**config.mk**
```make
export PLATFORM = ihp-sg13g2
export DESIGN_NAME = pdu_dma_fetcher
export DESIGN_NICKNAME = d
export VERILOG_FILES = /design/src/rtl/pdu_dma_fetcher.sv
export SDC_FILE = /design/constraint.sdc
export NUM_CORES = 2
export LEC_CHECK = 0
export BUFFER_PORTS_ARGS = -buffer_cell sg13g2_buf_1
export CORE_MARGIN = 20
export CORE_UTILIZATION = 52
export DETAILED_ROUTE_END_ITERATION = 12
export PLACE_DENSITY = 0.74
export SLEW_MARGIN = 20
export SYNTH_ARGS = -nofsm -noshare
export SYNTH_HDL_FRONTEND = slang
export SYNTH_SLANG_ARGS = --single-unit
```
**constraint.sdc**
```tcl
create_clock -name clk -period 2.2 [get_ports clk]
set_input_delay 0.22 -clock clk [delete_from_list [all_inputs] [get_ports clk]]
set_output_delay 0.22 -clock clk [all_outputs]
set_load 0.1 [all_outputs]
```
**src/rtl/pdu_dma_fetcher.sv**
```systemverilog
// rtl/pdu_dma_fetcher.sv - ring buffer DMA request consumer streaming flits to the PCIe write path
module pdu_dma_fetcher #(
  parameter int PDU_DEPTH     = 512,
  parameter int PDU_AWIDTH    = $clog2(PDU_DEPTH),
  parameter int THRESHOLD     = 64,
  parameter int APP_IDX_WIDTH = 12,
  parameter int FIFO_DEPTH    = 4
) (
  input  logic                     clk,
  input  logic                     rst,
  input  logic                     dma_start,
  input  logic [PDU_AWIDTH-1:0]    dma_size,
  input  logic [PDU_AWIDTH-1:0]    dma_base_addr,
  input  logic [APP_IDX_WIDTH-1:0] dma_queue,
  output logic                     dma_done,
  output logic [PDU_AWIDTH-1:0]    rd_addr,
  output logic                     rd_en,
  input  logic                     rd_valid,
  input  logic [511:0]             rd_data,
  output logic [511:0]             out_data,
  output logic                     out_valid,
  input  logic                     out_ready,
  output logic                     out_sop,
  output logic                     out_eop,
  output logic [APP_IDX_WIDTH-1:0] out_queue,
  output logic                     busy
);
  localparam int MAX_SLOT = PDU_DEPTH - THRESHOLD;
  localparam int FPW      = $clog2(FIFO_DEPTH);
  localparam int FCW      = FPW + 1;

  typedef enum logic [1:0] {IDLE, FETCH, DRAIN, DONE} state_t;

  state_t                   state_q, state_d;
  logic [PDU_AWIDTH-1:0]    ptr_q, ptr_d, rem_q, rem_d, size_q, size_d;
  logic [PDU_AWIDTH-1:0]    push_cnt_q, push_cnt_d, ptr_inc;
  logic [APP_IDX_WIDTH-1:0] queue_q, queue_d;
  logic                     sop_pend_q, sop_pend_d;
  logic [1:0]               dly_q, dly_d;
  logic [1:0]               inflight_q, inflight_d;
  logic [FCW-1:0]           cnt_q, cnt_d;
  logic [FCW:0]             occupancy;
  logic [FPW-1:0]           wp_q, rp_q;
  logic [511:0]             mem_data_q [FIFO_DEPTH];
  logic [FIFO_DEPTH-1:0]    mem_sop_q, mem_eop_q;
  logic                     push, pop, credit_ok, eop_flag;

  // Returns with no read outstanding are leftovers from before a reset.
  assign push      = rd_valid && (inflight_q != 2'd0);
  assign out_valid = (cnt_q != '0);
  assign pop       = out_valid && out_ready;
  assign out_data  = mem_data_q[rp_q];
  assign out_sop   = out_valid && mem_sop_q[rp_q];
  assign out_eop   = out_valid && mem_eop_q[rp_q];
  assign out_queue = queue_q;
  assign rd_addr   = ptr_q;
  assign busy      = (state_q != IDLE);
  assign eop_flag  = ((push_cnt_q + PDU_AWIDTH'(1)) == size_q);
  assign ptr_inc   = ptr_q + PDU_AWIDTH'(1);

  // Same-cycle pops are not credited, so the skid FIFO can never overflow.
  assign occupancy = (FCW+1)'(cnt_q) + (FCW+1)'(inflight_q);
  assign credit_ok = (occupancy < (FCW+1)'(FIFO_DEPTH));

  always_comb begin
    state_d    = state_q;
    ptr_d      = ptr_q;
    rem_d      = rem_q;
    size_d     = size_q;
    queue_d    = queue_q;
    sop_pend_d = sop_pend_q;
    push_cnt_d = push_cnt_q;
    dly_d      = dly_q;
    rd_en      = 1'b0;
    dma_done   = 1'b0;
    unique case (state_q)
      IDLE: begin
        if (dma_start) begin
          ptr_d      = dma_base_addr;
          rem_d      = dma_size;
          size_d     = dma_size;
          queue_d    = dma_queue;
          sop_pend_d = 1'b1;
          push_cnt_d = '0;
          if (dma_size != '0) begin
            state_d = FETCH;
          end else begin
            state_d = DONE;
            dly_d   = 2'd2;
          end
        end
      end
      FETCH: begin
        if (credit_ok) begin
          rd_en = 1'b1;
          ptr_d = (ptr_inc >= PDU_AWIDTH'(MAX_SLOT)) ? '0 : ptr_inc;
          rem_d = rem_q - PDU_AWIDTH'(1);
          if (rem_q == PDU_AWIDTH'(1)) state_d = DRAIN;
        end
      end
      DRAIN: begin
        if (pop && out_eop) state_d = DONE;
      end
      DONE: begin
        if (dly_q != 2'd0) begin
          dly_d = dly_q - 2'd1;
        end else begin
          dma_done = 1'b1;
          state_d  = IDLE;
        end
      end
      default: state_d = IDLE;
    endcase
    if (push) begin
      sop_pend_d = 1'b0;
      push_cnt_d = push_cnt_q + PDU_AWIDTH'(1);
    end
  end

  always_comb begin
    inflight_d = inflight_q;
    if (rd_en && !push)      inflight_d = inflight_q + 2'd1;
    else if (!rd_en && push) inflight_d = inflight_q - 2'd1;
    cnt_d = cnt_q;
    if (push && !pop)        cnt_d = cnt_q + FCW'(1);
    else if (!push && pop)   cnt_d = cnt_q - FCW'(1);
  end

  always_ff @(posedge clk) begin
    if (rst) begin
      state_q    <= IDLE;
      ptr_q      <= '0;
      rem_q      <= '0;
      size_q     <= '0;
      queue_q    <= '0;
      sop_pend_q <= 1'b0;
      push_cnt_q <= '0;
      dly_q      <= '0;
      inflight_q <= '0;
      cnt_q      <= '0;
      wp_q       <= '0;
      rp_q       <= '0;
      mem_sop_q  <= '0;
      mem_eop_q  <= '0;
      for (int i = 0; i < FIFO_DEPTH; i++) mem_data_q[i] <= '0;
    end else begin
      state_q    <= state_d;
      ptr_q      <= ptr_d;
      rem_q      <= rem_d;
      size_q     <= size_d;
      queue_q    <= queue_d;
      sop_pend_q <= sop_pend_d;
      push_cnt_q <= push_cnt_d;
      dly_q      <= dly_d;
      inflight_q <= inflight_d;
      cnt_q      <= cnt_d;
      if (push) begin
        mem_data_q[wp_q] <= rd_data;
        mem_sop_q[wp_q]  <= sop_pend_q;
        mem_eop_q[wp_q]  <= eop_flag;
        wp_q             <= wp_q + FPW'(1);
      end
      if (pop) rp_q <= rp_q + FPW'(1);
    end
  end
endmodule

```
; Yosys cells after proc, flatten, opt, wreduce, memory -nomap -nowiden
; Memory sizes are Yosys's and may differ from the RTL's. A register that Yosys moved wholly into a read port is not among the register bits.
; Cells that the tools add are included.
[classes]
n_eq_ne = 12
n_reduce_logical = 32
muxes = 47
n_addsub = 11
magnitude_cmp = 5
[op_table]
columns = op, n
row1 = 512-bit 2-to-1 mux, 1
row2 = 512-bit OR reduction, 1
row3 = 9-bit 2-to-1 mux, 8
row4 = 9-bit case mux with 2 select lines, 2
row5 = 2-bit 2-to-1 mux, 14
row6 = "9-bit by 1-bit adder with 9-bit output, second input constant", 2
row7 = 2-bit nonzero test, 9
row8 = "2-bit inequality test, second input constant", 7
row9 = 1-bit 2-to-1 mux, 13
row10 = 1-bit logical AND, 10
row11 = "9-bit by 1-bit == test with 1-bit output, second input constant", 1
row12 = 9-bit == test, 1
row13 = "9-bit >= comparator, second input constant", 1
row14 = 9-bit nonzero test, 1
row15 = "9-bit by 1-bit subtractor with 9-bit output, second input constant", 1
row16 = 4-bit bitwise mux, 2
row17 = 2-bit case mux with 4 select lines, 1
row18 = "2-bit by 1-bit adder with 2-bit output, second input constant", 3
row19 = "2-bit by 3-bit less-than comparator with 1-bit output, second input constant", 2
row20 = 3-bit 2-to-1 mux, 2
row21 = 5-bit AND reduction, 1
row22 = 3-bit by 2-bit adder with 4-bit output, 1
row23 = 1-bit binary-select mux with 2-bit select, 2
row24 = "2-bit == test, second input constant", 2
row25 = other kinds (15), 19
[word_totals]
out_inout_bits = 539
in_bits = 547
n_memories = 1
ff_bits = 70
ramBits = 2048
word_cells = 122
[mem_list]
columns = memory, words, width, rd, rd_ports_with_merged_regs, wr, line
row1 = mem_data_q, 4, 512, 1, 1, 4, 44  ; logic [511:0] mem_data_q [FIFO_DEPTH];

; Longest topological paths before layout
[logic_depth]
ltp_word = 8
depth_mapped = 12
ltp_nobuf = 6

; Least setup slack after synthesis
; OpenSTA, ideal clock, no wires.
[synth_timing]
kind = reg2reg
from = register ptr_q[2] (netlist: rd_addr[2])
to = register ptr_q[7] (netlist: rd_addr[7])
path_slack_ns = 0.739
setup_time_ns = 0.138
t_required_ns = 2.062
stages_incl_launch_ff = 9
period_less_slack_ns = 1.461
path_buffers = 3
t_arrival_ns = 1.323
cell_sequence = dfrbpq_1 buf_2 nand4_1 buf_2 nor2_1 buf_2 nand2_1 a21o_1 a221oi_1
[synth_between]
elab_chain_len = 5
[synth_rtl]
columns = element, line
row1 = start: declaration, 35  ; logic [PDU_AWIDTH-1:0] ptr_q, ptr_d, rem_q, rem_d, size_q, size_d;
row2 = start signal: assignment, 148  ; ptr_q <= ptr_d;
row3 = 9-bit by 1-bit adder with 9-bit output (*), 59  ; assign ptr_inc = ptr_q + PDU_AWIDTH'(1);
row4 = 9-bit >= comparator, 96  ; ptr_d = (ptr_inc >= PDU_AWIDTH'(MAX_SLOT)) ? '0 : ptr_inc;
row5 = 9-bit 2-to-1 mux (*), 96
row6 = 9-bit 2-to-1 mux (*), 94  ; if (credit_ok) begin
row7 = 9-bit case mux with 2 select lines (*), 76  ; unique case (state_q)
; Mark *: on every way between the ends. The rest lies on a longest branch, timed or not. The select of a mux whose other input is x is not followed.
; A chain may end at the register's enable or synchronous reset.

==> results.md <==
- Metal2 WL: 240000 um
- DRC Markers: 0
- Commonest non-fill, non-tap cell in the layout: nand2_1
- Pwr/cell area: 445 mW/mm^2
- CP arrival: 2.38 ns
- Clk sinks: 2120
- CTS buffer count: 346
- Metal4 routed WL: 33700 um
- Core Area: 0.351 mm^2
- Clk buf depth: 4
- Yosys top cell area share: 56.2%
- Max-fanout violation count: 1
- Worst-Skew Late Latency: 0.48 ns
- Ratio of cells with drive above 1 in the final layout: 8.76%
- Xor/xnor cell area share of the yosys netlist: 0.118%
- Yosys top cell by area: dfrbpq_1
- Overall routing resource usage: 14.5%
- Status: complete, but fails checks
- Setup crit start kind: input port
- Netlist Area Pre-Place: 0.185 mm^2
- Number of antenna-violating nets in the routed design: 0
- Placed cell area: 0.210 mm^2
- Via count: 83800
- Global route overflow: 0
- First-pass GRT wire length: 688000 um
- Fin crit period: 2.05 ns
- Routability cong.: 0.597
- Fmax: 489 MHz
- WL per Instance: 35.0 um
- Max transition margin: 80.8%
- Metal3 WL: 197000 um
- PortBufs: 1085
- Hold crit path type: flop to flop
- Most used cell, CP: buf_1
- Area growth from synthesis to layout: 27.8%
- Syn Area/Cell: 19.5 um^2
- Drt total wl: 472000 um
- Antenna violations before repair: 8
- Crit-path cells: dlygate4sd3_1 > buf_1 > o21ai_1 > nor3_2 > and2_1 > buf_8 > buf_16 > buf_2 > buf_1 > buf_1 > a22oi_1 > inv_1
- Main combinational cell family by area after synthesis: buffers and inverters
- Reg clk slew, reported paths: 0.02 ns
- Final Hold Violating Endpoints: 0
- Critical Path Sink Type: flop
- Sequential area share after synthesis: 56.2%
- Most frequent cells in the layout: nand2_1, tiehi, dfrbpq_1
- Post-synthesis mux area share: 10.7%
- Simple-gate share of the synthesized area: 9.13%
- Placed Instances: 12600
- Worst-Margin Slew: 0.481 ns
- Final Cell Area: 0.236 mm^2
- Worst path bufs/invs: 8
- Leak pwr: 9200 nW
- Die Wd: 636 um
- Ys flop type: dfrbpq_1
- Pins Over Slew Limit: 0
- Cell count after synthesis: 9468
- Fillers: 14800
- Initial Util: 52.6%
- Row count: 156
- Max_cap viols: 0
- Vias in the first global route: 83900
- Final non-filler cell total: 13500
- CP max FO: 8
- Finish-stage setup viols: 0
- Detailed Place HPWL: 350000 um
- # Taps: 0
- WS Path Type: input port to flop
- RSZ-0062 raised after global routing: false
- Die H: 636 um
- Routed vias/inst: 6.21
- H-tree depth: 6
- Die ar.: 0.404 mm^2
- Slowest-stage cell, CP: dlygate4sd3_1
- Nets: 14000
- Largest cells by area after synthesis: dfrbpq_1, mux4_1, nand2_1
- Drt first pass iters: 5
- Clock skew: 0.0219 ns
- Critical Path Max Stage Delay: 0.38 ns
- Tcrit/Tclk final: 93.0%
- Netlist cell types: 37
- CTS root buf: buf_16
- CTS tree: built
- Seq cells post-synth: 2120
- Iteration-0 DRC Markers: 6497
- Maximum vdd drop: 13.4 mV
- Critical Path RT: 2.54 ns
- Failing checks: fanout limit
- Num ports: 1086
- Cell family with most CP delay: buffers and inverters
- Largest net degree at the start of global routing: 17
- Compound-Gate Fraction of Synth Area: 11.7%
- Warnings from Yosys: 1
routing by layer:
metal	track usage, %	share of wire [%]	up-vias
Metal2	36.2	51	39800
Metal4	1.30	7.1	110
Metal5	0.0860	0.33	-
Metal3	21.7	42	3989
Metal1	-	-	39900
sequential cells by signal, summed over array words and instances, names as in the netlist, named ones only:
register and count:
mem_data_q 2048, out_queue 12, push_cnt_q 9, rd_addr 9
rem_q 9, size_q 9, mem_eop_q 4, mem_sop_q 4
cnt_q 3, dly_q 2, inflight_q 2, rp_q 2
state_q 2, wp_q 2, sop_pend_q 1
timing repair:
item                                     CTS  global route
hold buffers                             546             0
resized for setup                         94            14
endpoints found under the setup margin   481            62
endpoints found under the hold margin   2086             0
setup buffers                              2             0
power by group:
part / switching, mW / internal [mW]
sequential: 0.261 / 53.0
clock: 12.3 / 24.7
combinational: 6.43 / 8.32
total: 19.0 / 86.0
cell type report:
type	instances	area [um^2]	area share, %
Inverter	1042	5670	2.40
Timing Repair Buffer	2857	35800	15.2
Multi-Input combinational cell	4987	58400	24.7
Antenna cell	1	5.44	0.00231
Tie cell	2120	15400	6.52
Sequential cell	2120	104000	44.0
Clock buffer	373	16900	7.17
cells in the mapped netlist (all sizes together), types with 17 or more instances:
cell type and number:
nand2 2125, dfrbpq 2120, buf 1318, a21oi 1080, a22oi 1042, inv 1042
mux4 514, nor2 53, o21ai 36, nor3 20, nand3 17, nor2b 17
kinds of logic (layout without fill, tap and decap cells):
kind of cell	Yosys count	after routing
other	1	2121
and+or+nand+nor	2282	2282
AOI/OAI and AO/OA	2171	2171
DFF	2120	2120
xor gates and xnor gates	15	15
muxes	519	519
buffers and inverters	2360	4272
tightest hold or removal path, cell delays in order (launching register included):
cell and delay, ns:
dfrbpq_1 0.17, nand2_1 0.03, a21oi_1 0.05
worst paths after layout:
kind / startpoint / end / slack (ns) / cells after the start
max: rd_valid / mem_data_q[1][47]$_SDFFCE_PN0P_ / 0.15 / 12
min: mem_data_q[2][64]$_SDFFCE_PN0P_ / mem_data_q[2][64]$_SDFFCE_PN0P_ / 0.30 / 2
max reg2reg: inflight_q[1]$_SDFFE_PP0P_ / mem_data_q[1][47]$_SDFFCE_PN0P_ / 0.17 / 10
min reg2reg: mem_data_q[2][64]$_SDFFCE_PN0P_ / mem_data_q[2][64]$_SDFFCE_PN0P_ / 0.30 / 2
metrics by stage:
stage | util (%) | power [mW] | hold WS, ns | TNS, ns | worst slack (ns)
after floorplan | - | 64.7 | 0.262 | 0 | 0.739
after global placement | 59.7 | 67.2 | 0.275 | 0 | 0.280
after detailed placement | 59.7 | 67.3 | 0.290 | -0.130 | -0.0348
after CTS | 67.2 | 105 | 0.126 | -0.0382 | -0.0217
after global routing | 67.2 | 107 | 0.173 | 0 | 0.00281
final | 67.2 | 105 | 0.297 | 0 | 0.153
Note: power is estimated with default switching activity, not from simulation.
